<file path="config.mk">
export PLATFORM = asap7
export DESIGN_NAME = ip_recv
export DESIGN_NICKNAME = d
export VERILOG_FILES = /design/src/rtl/ip_recv.sv
export SDC_FILE = /design/constraint.sdc
export NUM_CORES = 1
export LEC_CHECK = 0
export BUFFER_PORTS_ARGS = -buffer_cell BUFx4_ASAP7_75t_R
export CORE_MARGIN = 1
export CORE_UTILIZATION = 59
export CORNER = WC
export CTS_CLUSTER_SIZE = 16
export DETAILED_ROUTE_END_ITERATION = 8
export GPL_TIMING_DRIVEN = 0
export PLACE_DENSITY_LB_ADDON = 0.3
export SETUP_SLACK_MARGIN = 20.0
export SLEW_MARGIN = 10
export SYNTH_ARGS = -nofsm -noshare
export SYNTH_HDL_FRONTEND = slang
export SYNTH_SLANG_ARGS = --single-unit
</file>
<file path="constraint.sdc">
# times in ps, capacitances in fF
create_clock -name clock -period 1200 [get_ports clock]
set_clock_uncertainty 20 [all_clocks]
set_input_delay 240 -clock clock [delete_from_list [all_inputs] [get_ports clock]]
set_output_delay 240 -clock clock [all_outputs]
set_load 0.5 [all_outputs]
</file>
<file path="src/rtl/ip_recv.sv">
// ip_recv: IPv4 header parser in front of udp_recv on the shared receive byte stream.
// It validates the header as it streams past and gates udp_rx_enable onto the UDP bytes of accepted datagrams.
module ip_recv #(
    parameter bit CHECK_CSUM   = 1'b1,
    parameter bit ACCEPT_BCAST = 1'b1
) (
    input  logic        clock,
    input  logic        reset_n,
    input  logic        rx_enable,
    input  logic [7:0]  data,
    input  logic [31:0] local_ip,
    output logic        udp_rx_enable,
    output logic [31:0] to_ip,
    output logic [31:0] remote_ip,
    output logic        broadcast,
    output logic [15:0] ip_total_len,
    output logic [15:0] csum_err_count
);

    typedef enum logic [1:0] {IDLE, HEADER, PAYLOAD, DONE} state_t;
    state_t r_state, w_nextState;

    logic [15:0] r_byteNo, r_hdrLen, r_csum, r_totalLen, r_errCount;
    logic [7:0]  r_hiByte;
    logic [31:0] r_toIp, r_remoteIp;
    logic        r_broadcast, r_rxWasLow;

    logic [16:0] w_sum17;
    logic [15:0] w_csumNext;
    logic [31:0] w_dstIp;
    logic        w_lastHdr, w_csumOk, w_dstBcast, w_dstOk, w_lenOk, w_headOk, w_startFrame, w_reject;

    // Ones'-complement running sum with the end-around carry folded on every word.
    assign w_sum17      = {1'b0, r_csum} + {1'b0, r_hiByte, data};
    assign w_csumNext   = w_sum17[15:0] + {15'd0, w_sum17[16]};
    assign w_csumOk     = (w_csumNext == 16'hFFFF);
    assign w_lastHdr    = (r_byteNo == r_hdrLen - 16'd1);
    assign w_dstIp      = (r_byteNo == 16'd19) ? {r_toIp[23:0], data} : r_toIp;
    assign w_dstBcast   = (w_dstIp == 32'hFFFF_FFFF);
    assign w_dstOk      = (w_dstIp == local_ip) || (ACCEPT_BCAST && w_dstBcast);
    assign w_lenOk      = (r_totalLen >= r_hdrLen + 16'd8) && (r_totalLen <= 16'd1500);
    assign w_headOk     = (data[7:4] == 4'd4) && (data[3:0] >= 4'd5);
    assign w_startFrame = rx_enable && r_rxWasLow;
    assign w_reject     = ((r_byteNo == 16'd6) && (data[5] || (data[4:0] != 5'd0)))
                       || ((r_byteNo == 16'd7) && (data != 8'd0))
                       || ((r_byteNo == 16'd9) && (data != 8'd17));

    always_ff @(posedge clock or negedge reset_n) begin
        if (!reset_n) begin
            r_state <= IDLE;
        end else begin
            r_state <= w_nextState;
        end
    end

    // A frame only starts on a fresh rx_enable rise, so a reset mid-frame ignores the tail.
    always_comb begin
        w_nextState = r_state;
        if (!rx_enable) begin
            w_nextState = IDLE;
        end else begin
            case (r_state)
                IDLE:    w_nextState = (w_startFrame && w_headOk) ? HEADER : DONE;
                HEADER: begin
                    if (w_lastHdr) begin
                        if (CHECK_CSUM && !w_csumOk)   w_nextState = DONE;
                        else if (w_dstOk && w_lenOk)   w_nextState = PAYLOAD;
                        else                           w_nextState = DONE;
                    end else if (w_reject) begin
                        w_nextState = DONE;
                    end
                end
                PAYLOAD: if (r_byteNo == r_totalLen - 16'd1) w_nextState = DONE;
                DONE:    w_nextState = DONE;
                default: w_nextState = IDLE;
            endcase
        end
    end

    always_comb begin
        udp_rx_enable = rx_enable && (r_state == PAYLOAD);
    end

    always_ff @(posedge clock or negedge reset_n) begin
        if (!reset_n) begin
            r_byteNo    <= 16'd0;
            r_hdrLen    <= 16'd0;
            r_csum      <= 16'd0;
            r_totalLen  <= 16'd0;
            r_errCount  <= 16'd0;
            r_hiByte    <= 8'd0;
            r_toIp      <= 32'd0;
            r_remoteIp  <= 32'd0;
            r_broadcast <= 1'b0;
            r_rxWasLow  <= 1'b0;
        end else begin
            r_rxWasLow <= !rx_enable;
            if (!rx_enable) begin
                r_byteNo <= 16'd0;
            end else begin
                case (r_state)
                    IDLE: begin
                        if (w_startFrame) begin
                            r_byteNo <= 16'd1;
                            r_hdrLen <= {10'd0, data[3:0], 2'b00};
                            r_csum   <= 16'd0;
                            r_hiByte <= data;
                        end
                    end
                    HEADER: begin
                        r_byteNo <= r_byteNo + 16'd1;
                        if (r_byteNo[0]) r_csum   <= w_csumNext;
                        else             r_hiByte <= data;
                        case (r_byteNo)
                            16'd2:  r_totalLen[15:8] <= data;
                            16'd3:  r_totalLen[7:0]  <= data;
                            16'd12, 16'd13, 16'd14, 16'd15:
                                    r_remoteIp <= {r_remoteIp[23:0], data};
                            16'd16, 16'd17, 16'd18:
                                    r_toIp <= {r_toIp[23:0], data};
                            16'd19: begin
                                r_toIp      <= w_dstIp;
                                r_broadcast <= w_dstBcast;
                            end
                            default: ;
                        endcase
                        if (w_lastHdr && !w_csumOk && (r_errCount != 16'hFFFF)) begin
                            r_errCount <= r_errCount + 16'd1;
                        end
                    end
                    PAYLOAD: r_byteNo <= r_byteNo + 16'd1;
                    default: ;
                endcase
            end
        end
    end

    assign to_ip          = r_toIp;
    assign remote_ip      = r_remoteIp;
    assign broadcast      = r_broadcast;
    assign ip_total_len   = r_totalLen;
    assign csum_err_count = r_errCount;

endmodule

</file>
# Yosys cells after proc, flatten, opt, wreduce, memory -nomap -nowiden
# Cells that the tools add are included.
[word_totals] reg_bits=144 latchBits=0 ramBits=0 romBits=0 inputBits=43 mem_count=0
[op_classes] n_addsub=7 multipliers=0 div_mod_pow=0 magnitude_cmp=3 n_eq_ne=31 n_shift=0 muxes=19 bitwise_logic=0 reduce_logical=36
[ops] op="$eq 16x4->1 const B" count=5
[ops] op="$eq 16x5->1 const B" count=4
[ops] op="$mux 16" count=4
[ops] op="$pmux 16 s2" count=2
[ops] op="$pmux 32 s2" count=1
[ops] op="$add 16x1->16 const B" count=2
[ops] op="$eq 16x16->1" count=2
[ops] op="$eq 16x2->1 const B" count=2
[ops] op="$eq 16x3->1 const B" count=2
[ops] op="$eq 32x32->1" count=1
[ops] op="$eq 32x32->1 const B" count=1
[ops] op="$mux 32" count=1
[ops] op="$reduce_and 3->1" count=7
[ops] op="$add 16x16->17" count=1
[ops] op="$add 16x1->16" count=1
[ops] op="$eq 16x16->1 const B" count=1
[ops] op="$ge 16x7->1" count=1
[ops] op="$le 16x11->1 const B" count=1
[ops] op="$mux 8" count=2
[ops] op="$ne 16x16->1 const B" count=1
[ops] op="$pmux 8 s2" count=1
[ops] op="$sub 16x1->16 const B" count=1
[ops] op="$logic_and 1x1->1" count=11
[ops] op="$mux 2" count=5
[ops] op="24 further kinds" count=36

# Longest topological paths before layout
# Gate-level depths: netlist of the first run.
[logic_depth] depth_word=10 ltp_mapped=16 mapped_depth_nobuf=13

# Worst setup path after synthesis of the first run
# Ideal clock, no wire load.
[synth_timing] path_kind="input to register" startpoint="in data[0]" endpoint="reg r_errCount[1], in the netlist csum_err_count[1]" setup_time_ps=10.6 t_arrival_ps=982.3 setup_slack_ps=187.1 path_stages=16 n_path_buf=4 path_cell_list="BUFx2 > AND2x2 > FAx1 > INVx1 > MAJx2 > OA211x2 > BUFx3 > NOR2x1 > XNOR2x2 > OR4x1 > OR4x1 > OR5x1 > BUFx3 > OR4x1 > OA211x2 > BUFx6f"
[synth_between] elab_chain_cells=7
[synth_rtl] item="from (decl)" line_no="10" source="input logic [7:0] data,"
[synth_rtl] item="$add 16x16->17" line_no="34" source="assign w_sum17 = {1'b0, r_csum} + {1'b0, r_hiByte, data};"
[synth_rtl] item="$add 16x1->16" line_no="35" source="assign w_csumNext = w_sum17[15:0] + {15'd0, w_sum17[16]};"
[synth_rtl] item="$eq 16x16->1" line_no="36" source="assign w_csumOk = (w_csumNext == 16'hFFFF);"
[synth_rtl] item="$logic_not 1->1" line_no="127" source="if (w_lastHdr && !w_csumOk && (r_errCount != 16'hFFFF)) begin"
[synth_rtl] item="$logic_and 1x1->1 (2 in series)" line_no="127"
[synth_rtl] item="$reduce_and 3->1 (no line)"
[synth_rtl] item="to (signal assigned)" line_no="128" source="r_errCount <= r_errCount + 16'd1;"
[synth_rtl] item="to (decl)" line_no="23" source="logic [15:0] r_byteNo, r_hdrLen, r_csum, r_totalLen, r_errCount;"
# Every way passes these cells.
# A chain may end at the register's enable or synchronous reset.

# Worst setup path in the final report of the first run
[layout_timing] startpoint="in data[0]" endpoint="reg r_errCount[14], in the netlist csum_err_count[14]"
# The elaborated chain is that of the path after synthesis.

==> results of run 1 <==
[metrics by stage]
stage / setup WS (ps) / utilization, % / instance area (um^2) / hold slack (ps) / power [mW]
floorplan: 187.1 / - / 168.5 / 63.05 / 0.3015
global placement: 88.07 / 68.41 / 186.2 / 66.00 / 0.3342
detailed placement: 85.13 / 68.76 / 187.1 / 67.66 / 0.3378
CTS: 208.7 / 70.94 / 193.1 / 67.72 / 0.4444
global route: 187.9 / 70.94 / 193.1 / 71.51 / 0.4610
finish: 204.8 / 70.94 / 193.1 / 67.94 / 0.4464
[layer usage]
layer  vias up  global-route usage [%]
M1        4765                       -
M2        7049                   31.47
M3        1084                   28.05
M4         122                   3.865
M5           2                   2.472
M6           2                       0
M7           -                       0
[sequential cells by signal, summed over array words and instances, names as in the netlist]
| name | flops |
|---|---|
| csum_err_count | 16 |
| r_csum | 16 |
| to_ip | 32 |
| r_hdrLen | 4 |
| r_byteNo | 16 |
| broadcast | 1 |
| remote_ip | 32 |
| r_rxWasLow | 1 |
| r_state | 2 |
| r_hiByte | 8 |
| ip_total_len | 16 |
[worst max-delay path, delay by kind of cell]
kind	cells	cell delay, ps
and+or+nand+nor	6	298
buffers and inverters	6	253
adders and majority gates	2	105
AOI/OAI and AO/OA	2	96
xor gates and xnor gates	1	64
[synthesized netlist by cell type (4+ instances only)]
master,instances
OAI21x1,27
AND4x1,28
OAI22x1,8
OR3x1,45
BUFx3,7
AOI21x1,4
AO221x1,4
MAJx2,6
XOR2x2,34
AND3x1,69
AO211x2,7
OA21x2,132
OR5x1,26
AO32x1,7
AND2x2,35
DFFASRHQNx1,144
INVx1,142
AND5x1,9
XNOR2x1,5
NAND2x1,81
OR2x2,25
BUFx2,68
OR4x1,36
OA211x2,16
NOR3x1,9
AOI211x1,7
XNOR2x2,63
BUFx4f,4
AO21x1,111
AO22x1,13
AO31x2,4
NOR2x1,38
[worst min-delay path by stage]
stage	endpoint	slack, ps	depth (start not counted)
finish	csum_err_count[15]$_DFFE_PN0P_	68	1
global route	csum_err_count[15]$_DFFE_PN0P_	72	1
CTS	csum_err_count[15]$_DFFE_PN0P_	68	1
detailed placement	csum_err_count[15]$_DFFE_PN0P_	68	1
global placement	csum_err_count[15]$_DFFE_PN0P_	66	1
floorplan	csum_err_count[15]$_DFFE_PN0P_	63	1
[cell families (layout without fill, tap and decap cells)]
| logic type | count (synthesis) | after routing |
|---|---|---|
| AO/OA/AOI/OAI | 353 | 353 |
| XOR/XNOR | 102 | 102 |
| adder cells (fa/ha/maj) | 7 | 7 |
| buffers and inverters | 225 | 396 |
| flip-flops | 144 | 144 |
| other | 1 | 144 |
| AND/OR/NAND/NOR | 406 | 406 |
[layout by cell type, fill, tap and decap left out, types with 13 or more instances in the layout]
cell type and count:
AND2x2 35, AND3x1 69, AND4x1 28, AO21x1 111
AO22x1 13, BUFx10 18, BUFx2 68, BUFx4 138
DFFASRHQNx1 144, INVx1 142, NAND2x1 81, NOR2x1 38
OA211x2 16, OA21x2 132, OAI21x1 27, OR2x2 25
OR3x1 45, OR4x1 36, OR5x1 26, TIEHIx1 144
XNOR2x2 63, XOR2x2 34
[area by class of cell]
class                      count  area (um^2)  area share [%]
inverter                     143        6.269           3.247
clock inverter                11        1.983           1.027
clock buffer                  20        3.951           2.047
buffer                        82        6.474           3.353
tie                          144        6.299           3.262
timing repair buffer         140        15.03           7.786
tap                          122        3.558           1.843
sequential                   144        54.59           28.27
multi-input combinational    868        94.92           49.16
[power by group through the flow]
stage / Combinational [mW] / Sequential, mW / Clock, mW
floorplan: 0.196 / 0.106 / 0
global placement: 0.227 / 0.107 / 0
detailed placement: 0.230 / 0.108 / 0
CTS: 0.231 / 0.106 / 0.107
global route: 0.243 / 0.107 / 0.112
finish: 0.233 / 0.106 / 0.107
==> run metrics, run 1 <==
Area Growth Syn to Fin 18.96%; # setup viols final 0; syn_area_per_cell 0.1311 um^2; Core Rows 61; Antenna diodes 0; Comb power frac 52.3%; layout cell share with drive strength beyond 1 37.76%; clock share of power 24.0%; library cells used by synthesis 46; Seq/Total Area, Yosys 33.64%; Critical Path Start Type primary input; crit path from data[0]; Cells after DPL 1643; root buffer cell BUFx4; die width 18.59 um; final worst-path cycle share 82.93%; Fillers 1426; asr flop ratio synth 100.0%; xor and xnor area share after synthesis 10.12%; top cells by area, synth DFFASRHQNx1, OA21x2, XNOR2x2; post-synth top area share 33.64%; Tmin final 995.2 ps; M2 WL 1257 um; # IOs 141; Final Non-Filler Cells 1674; routed wl M3 1940 um; routability cong. 0.6075; post-synthesis compound-gate area fraction 24.05%; Max FO, Critical Path 10; ys flop type DFFASRHQNx1; Cell Chain, Critical Path BUFx4 > BUFx2 > AND2x2 > FAx1 > INVx1 > MAJx2 > OA211x2 > BUFx3 > NOR2x1 > XNOR2x2 > OR4x1 > OR4x1 > OR5x1 > BUFx3 > NOR2x1 > BUFx2 > OA21x2; VDD IR-drop max 1.661 mV; critical path arrival 1061 ps; Yosys reg bits 144; first-pass GRT wire length 5986 um; Gates resized, CTS repair 0; Worst Reg-to-Reg Cells 16; routed wire length per instance 2.296 um; post-synthesis simple-gate area fraction 23.70%; r2r setup slk 273 ps; Synth area leader DFFASRHQNx1; Worst-Margin Slew 144.4 ps; DRC 0; Sw Ratio 39.59%; hold_buf cts 0; Die Ht 18.59 um; Critical Path Sink Type register; Reg power frac 23.7%; P_leak 2361 nW; synthesized area 162.3 um^2; H-Tree Depth 4; largest family of logic cells by synthesized area compound AO/OA/AOI/OAI gates; Nets 1584; CTS clock-pin slew for the worst setup and hold paths 24 ps; Via Count 13020; port bufs 138; worst setup path class primary input to register; M4 wire length 554 um; drt first pass iters 4; Max Cap Viol 0; via/cell ratio 7.780; RSZ-0062 raised after global routing no; hold path start csum_err_count[15]$_DFFE_PN0P_; TNS Setup 0 ps; hpwl dp 2924 um; Placeable Area 272.2 um^2; Power Dens Cells 2312 mW/mm^2; Reg2Reg Launch Point r_csum[0]$_DFFE_PN0P_; Tightest Hold Check Type register to register; Slew Limit Fails 0; Slew HR 54.88%; Final ANT Viol Nets 0; crit path max-delay cell type OR5x1; global route total overflow 0; vias in the first global route 11530; total die area 345.4 um^2; 1st-iter DRT viols 308; Psw 0.1767 mW; worst reg2reg path endpoint csum_err_count[14]$_DFFE_PN0P_; crit path to csum_err_count[14]$_DFFE_PN0P_; Int Power 0.2673 mW; Max Fclk 1005 MHz; CTS sink cnt 144; clk buf depth 2; Hold Vio Cnt, Final 0; Global Route Usage Sum 13.47%; slowest stage delay, CP 76 ps; Starting Density 59.63%; area share of fa/ha/maj cells after synthesis 0.6109%; Worst-Skew Late Latency 128 ps; Synth Instances 1238; Crit path required time 1266 ps; status complete, no violations; Routed WL 3844 um; CTS tree done; pin count of the biggest net entering global routing 61; Yosys Warn Count 1; CTS Buf Count 17; Post-CTS Setup Bufs 0
No activity file was read; power rests on OpenSTA's default activity.
==> run 2: changes to the inputs <==
- ABC_AREA: default -> 1
- CORE_UTILIZATION: 59 -> 55
- clock period: 1200 -> 810 ps (I/O delays scaled with it)
==> run metrics, run 2 <==
commonest non-fill, non-tap cell in the layout INVx1; Cell Chain, Critical Path INVx2 > NAND2x2 > INVx2 > FAx1 > INVx1 > OAI21x1 > NOR2x1 > OAI21x1 > XOR2x2 > BUFx2 > NOR2x1 > NAND3x1 > NOR2x1 > XOR2x2 > NAND2x1 > OAI21x1 > BUFx12 > NAND2x2 > NAND2x2; Max FO, Critical Path 6 (-4); Yosys Warn Count 1 (unchanged); Seq/Total Area, Yosys 32.05% (-1.6 points); routed wl M3 1885 um (-2.8%); hpwl dp 2990 um (+2.3%); worst reg2reg path endpoint csum_err_count[13]$_DFFE_PN0P_; Slew Limit Fails 0 (unchanged); Max Cap Viol 0 (unchanged); top sig layer M5; Final Non-Filler Cells 1849 (+10%); Worst Reg-to-Reg Cells 19 (+3); Global Route Usage Sum 12.05% (-1.4 points); Die Ht 19.60 um (+5.4%); worst setup path class register to register; final worst-path cycle share 96.08%; Synth Instances 1376 (+11%); CTS clock-pin slew for the worst setup and hold paths 26 ps (+2 ps); drt first pass iters 7 (+3); slowest stage delay, CP 104 ps (+28 ps); total die area 384.0 um^2 (+11%); Worst-Margin Slew 128.0 ps (-16.36 ps); global route total overflow 0 (unchanged); pin count of the biggest net entering global routing 61 (unchanged); hold_buf cts 0 (unchanged); Hold Vio Cnt, Final 0 (unchanged); H-Tree Depth 4 (unchanged); layout cell share with drive strength beyond 1 27.43% (-10 points); Reg2Reg Launch Point r_csum[0]$_DFFE_PN0P_; 1st-iter DRT viols 270 (-12%); Routed WL 3823 um (-0.55%); Final Instance Area 204.5 um^2 (+5.9%); P_leak 2418 nW (+2.4%); routability cong. 0.5880 (-3.2%); first-pass GRT wire length 5908 um (-1.3%); # setup viols final 0 (unchanged); top cells by area, synth DFFASRHQNx1, NAND2x1, XOR2x2; clk buf depth 2 (unchanged); routed wire length per instance 2.068 um (-10%); port bufs 136 (-1.4%); Tmin final 778.3 ps; syn_area_per_cell 0.1238 um^2 (-5.6%); Worst-Skew Late Latency 128 ps (about the same); Core Rows 64 (+4.9%); M4 wire length 485 um (-12%); commonest non-fill, non-tap cells in the layout INVx1, NAND2x1, DFFASRHQNx1, TIEHIx1, BUFx4; CTS sink cnt 144 (unchanged); library cells used by synthesis 42 (-8.7%); DRC 0 (unchanged); critical path arrival 851 ps (-210 ps); Max Fclk 1285 MHz; # IOs 141 (unchanged); Via Count 12930 (-0.70%); Slew HR 59.99% (+5.1 points); Post-synth top cells INVx1, NAND2x1, DFFASRHQNx1; post-synth top area share 32.05% (-1.6 points); status complete, no violations; M2 WL 1372 um (+9.1%); r2r setup slk 32 ps (-242 ps); root buffer cell BUFx4; placed cell area 195.3 um^2 (+4.4%); Critical Path Start Type register; via/cell ratio 6.995 (-10%); crit path max-delay cell type DFFASRHQNx1; Power Dens Cells 3279 mW/mm^2 (+42%); CTS Buf Count 17 (unchanged); Synth area leader DFFASRHQNx1; Final ANT Viol Nets 0 (unchanged); Starting Density 56.15% (-3.5 points); ys flop type DFFASRHQNx1; Area Growth Syn to Fin 20.07%; Antenna diodes 0 (unchanged); most frequent cell after synthesis INVx1; Nets 1752 (+11%); vias in the first global route 11510 (-0.12%); RSZ-0062 raised after global routing yes; total power 0.6704 mW (+50%); Yosys reg bits 144 (unchanged); CTS tree done; synthesized area 170.3 um^2 (+4.9%); Tightest Hold Check Type primary input to async pin; Fillers 1580 (+11%); asr flop ratio synth 100.0% (unchanged); Crit path required time 883 ps (-383 ps); Critical Path Sink Type register; Placeable Area 303.3 um^2 (+11%); Cells after DPL 1785 (+8.6%); die width 19.60 um (+5.4%); VDD IR-drop max 1.801 mV (+8.4%)
run 2: how the worst max path moves through the flow:
stage,startpoint,endpoint,slack (ps)
floorplan,data[0],csum_err_count[12]$_DFFE_PN0P_,-78
global placement,data[0],csum_err_count[10]$_DFFE_PN0P_,-154
detailed placement,data[0],csum_err_count[10]$_DFFE_PN0P_,-168
CTS,r_csum[5]$_DFFE_PN0P_,csum_err_count[0]$_DFFE_PN0P_,22
global route,r_csum[0]$_DFFE_PN0P_,csum_err_count[13]$_DFFE_PN0P_,6
finish,r_csum[0]$_DFFE_PN0P_,csum_err_count[13]$_DFFE_PN0P_,32
run 2: logic make-up (layout without fill, tap and decap cells):
logic type	Yosys count	after routing	share of synthesized area (%)
other	1	144	0.02568
XOR/XNOR	92	92	8.682
buffers and inverters	295	497	9.212
adder cells (fa/ha/maj)	4	4	0.3510
AO/OA/AOI/OAI	262	262	16.29
AND/OR/NAND/NOR	578	578	33.38
flip-flops	144	144	32.05
run 2: cell type report:
type                       instances  area, um^2  area share (%)
buffer                            60       5.351           2.617
clock buffer                      23       4.461           2.182
clock inverter                     9       1.021          0.4991
inverter                         235       10.57           5.170
multi-input combinational        936       100.9           49.32
sequential                       144       54.59           26.70
tap                              128       3.732           1.825
tie                              144       6.299           3.080
timing repair buffer             170       17.60           8.607
run 2: layer usage:
metal / global-route usage, % / up-vias
M1: - / 4870
M2: 29.15 / 7062
M3: 24.50 / 906
M4: 2.982 / 95
M5: 2.107 / 0
M6: 0 / 0
M7: 0 / -
run 2: power by group:
group	internal (mW)	switching, mW	total (mW)
registers	0.140	0.0278	0.168
clock network	0.0938	0.0699	0.164
logic	0.154	0.182	0.339
total	0.388	0.280	0.670
run 2: timing repair:
item / 4_1_cts / 5_1_grt
setup buffers: 11 / 20
gates resized for setup: 2 / 18
endpoints found under the setup margin: 17 / 17
cloned: 0 / 1
pin swaps: 7 / 26
run 2: stage by stage:
stage | worst slack [ps] | TNS, ps | utilization [%] | hold slack, ps
after detailed placement | -168.1 | -2385 | 64.41 | 81.85
final | 31.72 | 0 | 67.42 | 15.00
after CTS | 21.64 | 0 | 66.55 | 16.47
after global routing | 5.644 | 0 | 67.42 | 8.914
after floorplan | -77.85 | -926.5 | - | 80.56
after global placement | -153.8 | -2159 | 64.10 | 82.04
run 2: worst max-delay path: cells and delay by family (launching register included):
kind            cells  cell delay (ps)
fa+ha+maj           1               31
simple gates        8              183
compound gates      3               97
xor+xnor            2              138
flops               1              104
buf+inv             5              166
==> run 3: changes to the inputs <==
- CORE_UTILIZATION: 55 -> 30
==> run metrics, run 3 (synthesis results as in run 2) <==
routed wire length per instance 2.280 um (+10%); Worst-Margin Slew 134.3 ps (+6.275 ps); worst setup path class primary input to register; Max Fclk 1301 MHz (+1.2%); CTS Buf Count 17 (unchanged); root buffer cell BUFx8; Starting Density 30.51% (-26 points); Global Route Usage Sum 7.805% (-4.2 points); Die Ht 25.83 um (+32%); 1st-iter DRT viols 251 (-7.0%); port bufs 136 (unchanged); DRC 0 (unchanged); Slew HR 58.03% (-2.0 points); P_leak 2480 nW (+2.6%); VDD IR-drop max 1.819 mV (+1.0%); Psw 0.3036 mW (+8.5%); routability cong. 0.5879 (about the same); Power Dens Cells 3485 mW/mm^2 (+6.3%); Int Power 0.4226 mW (+8.9%); worst reg2reg path endpoint csum_err_count[0]$_DFFE_PN0P_; H-Tree Depth 4 (unchanged); Max FO, Critical Path 9 (+3); Core Rows 87 (+36%); Tmin final 768.7 ps (-9.571 ps); global route total overflow 0 (unchanged); Crit path required time 863 ps (-20 ps); hpwl dp 3369 um (+13%); critical path arrival 821 ps (-30 ps); drt first pass iters 4 (-3); vias in the first global route 11370 (-1.2%); Worst-Skew Late Latency 117 ps (-10 ps); clk buf depth 2 (unchanged); Tightest Hold Check Type primary input to async pin; Critical Path Sink Type register; Via Count 12840 (-0.72%); Reg power frac 23.0% (-2.1 points); Slew Limit Fails 0 (unchanged); Antenna diodes 0 (unchanged); r2r setup slk 44 ps (+12 ps); total die area 666.9 um^2 (+74%); clock share of power 29.1% (+4.7 points); Comb power frac 47.9% (-2.6 points); # IOs 141 (unchanged); Reg2Reg Launch Point r_csum[0]$_DFFE_PN0P_; status complete, no violations; pin count of the biggest net entering global routing 62 (+1.6%); RSZ-0062 raised after global routing yes; Final ANT Viol Nets 0 (unchanged); die width 25.83 um (+32%); worst hold slack 28.85 ps (+13.85 ps); Placeable Area 558.1 um^2 (+84%); CTS tree done; via/cell ratio 6.747 (-3.5%); total power 0.7287 mW (+8.7%); Area Growth Syn to Fin 22.78%; hold_buf cts 0 (unchanged); commonest non-fill, non-tap cells in the layout INVx1, NAND2x1, DFFASRHQNx1, TIEHIx1, BUFx4; Routed WL 4339 um (+13%); layout cell share with drive strength beyond 1 28.11% (+0.68 points); CTS clock-pin slew for the worst setup and hold paths 19 ps (-6 ps); Max Cap Viol 0 (unchanged); Critical Path Start Type primary input; Sw Ratio 41.67% (-0.090 points); CTS sink cnt 144 (unchanged); final worst-path cycle share 94.90% (-1.2 points); first-pass GRT wire length 6460 um (+9.3%); Hold Vio Cnt, Final 0 (unchanged); # setup viols final 0 (unchanged); Worst Reg-to-Reg Cells 19 (unchanged); Nets 1760 (+0.46%); commonest non-fill, non-tap cell in the layout INVx1
[run 3: changes by cell type in the layout (fill, tap and decap cells not counted), moves of 2 or more]
cell          before  now
BUFx10            21    1
BUFx16f            0   16
BUFx2             72   78
BUFx3              7    9
CKINVDCx6p67       0    2
INVx2             18   16
INVx6              1    5
NOR2x1           129  125
NOR2x2             9   13
[run 3: critical path, stage by stage]
cell and delay, ps:
BUFx4 37, BUFx3 48, INVx1 50, AOI22x1 26, AOI21x1 43, OAI21x1 44, NAND2x1 38, INVx1 22
OAI21x1 28, NAND2x2 31, AND2x2 39, NAND2x1 17, NOR2x1 26, XOR2x2 60, NAND2x2 17, OAI21x1 40
BUFx12 55, NAND2x2 17, NAND2x2 15
[run 3: worst max path at each step]
stage	start	to
final	data[1]	csum_err_count[10]$_DFFE_PN0P_
after global routing	r_csum[0]$_DFFE_PN0P_	csum_err_count[8]$_DFFE_PN0P_
after CTS	r_csum[0]$_DFFE_PN0P_	csum_err_count[1]$_DFFE_PN0P_
after detailed placement	data[0]	csum_err_count[10]$_DFFE_PN0P_
after global placement	data[0]	csum_err_count[8]$_DFFE_PN0P_
after floorplan	data[0]	csum_err_count[12]$_DFFE_PN0P_
[run 3: per-layer routing]
layer	up-vias	part of all wire, %	wire (um)	global-route usage (%)
M1	4885	-	-	-
M2	7220	42	1839	18.97
M3	641	47	2040	15.11
M4	94	7.4	323	1.953
M5	0	3.1	134	2.117
M6	0	0	0	0
M7	-	0	0	0
[run 3: area by class of cell]
class                      instances  area (um^2)
fill                            2748        349.0
buffer                            60        5.351
inverter                         235        10.60
multi-input combinational        936        101.3
clock buffer                      19        5.584
clock inverter                    13        2.114
sequential                       144        54.59
timing repair buffer             178        18.21
tap                              174        5.074
tie                              144        6.299
[run 3: repair_timing]
action / in CTS / in global routing
setup endpoints to repair: 17 / 17
cloned: 0 / 1
setup buffers: 11 / 28
pin swaps: 9 / 31
resized for setup: 4 / 26
[run 3: power groups by stage]
stage	registers [mW]	clock network (mW)	logic, mW
3_3_place_gp	0.171	0	0.320
3_5_place_dp	0.171	0	0.324
4_1_cts	0.168	0.216	0.329
2_1_floorplan	0.166	0	0.268
5_1_grt	0.170	0.222	0.367
6_report	0.168	0.212	0.349
[run 3: through the flow]
step / cells / instance area, um^2 / setup slack, ps / setup TNS (ps) / util (%)
2_1_floorplan: 1519 / 176.8 / -77.85 / -926.5 / -
3_3_place_gp: 1829 / 195.7 / -171.9 / -2440 / 35.07
3_5_place_dp: 1831 / 196.7 / -179.9 / -2557 / 35.24
4_1_cts: 1874 / 205.5 / 20.46 / 0 / 36.83
5_1_grt: 1903 / 209.1 / 14.40 / 0 / 37.46
6_report: 1903 / 209.1 / 41.29 / 0 / 37.46
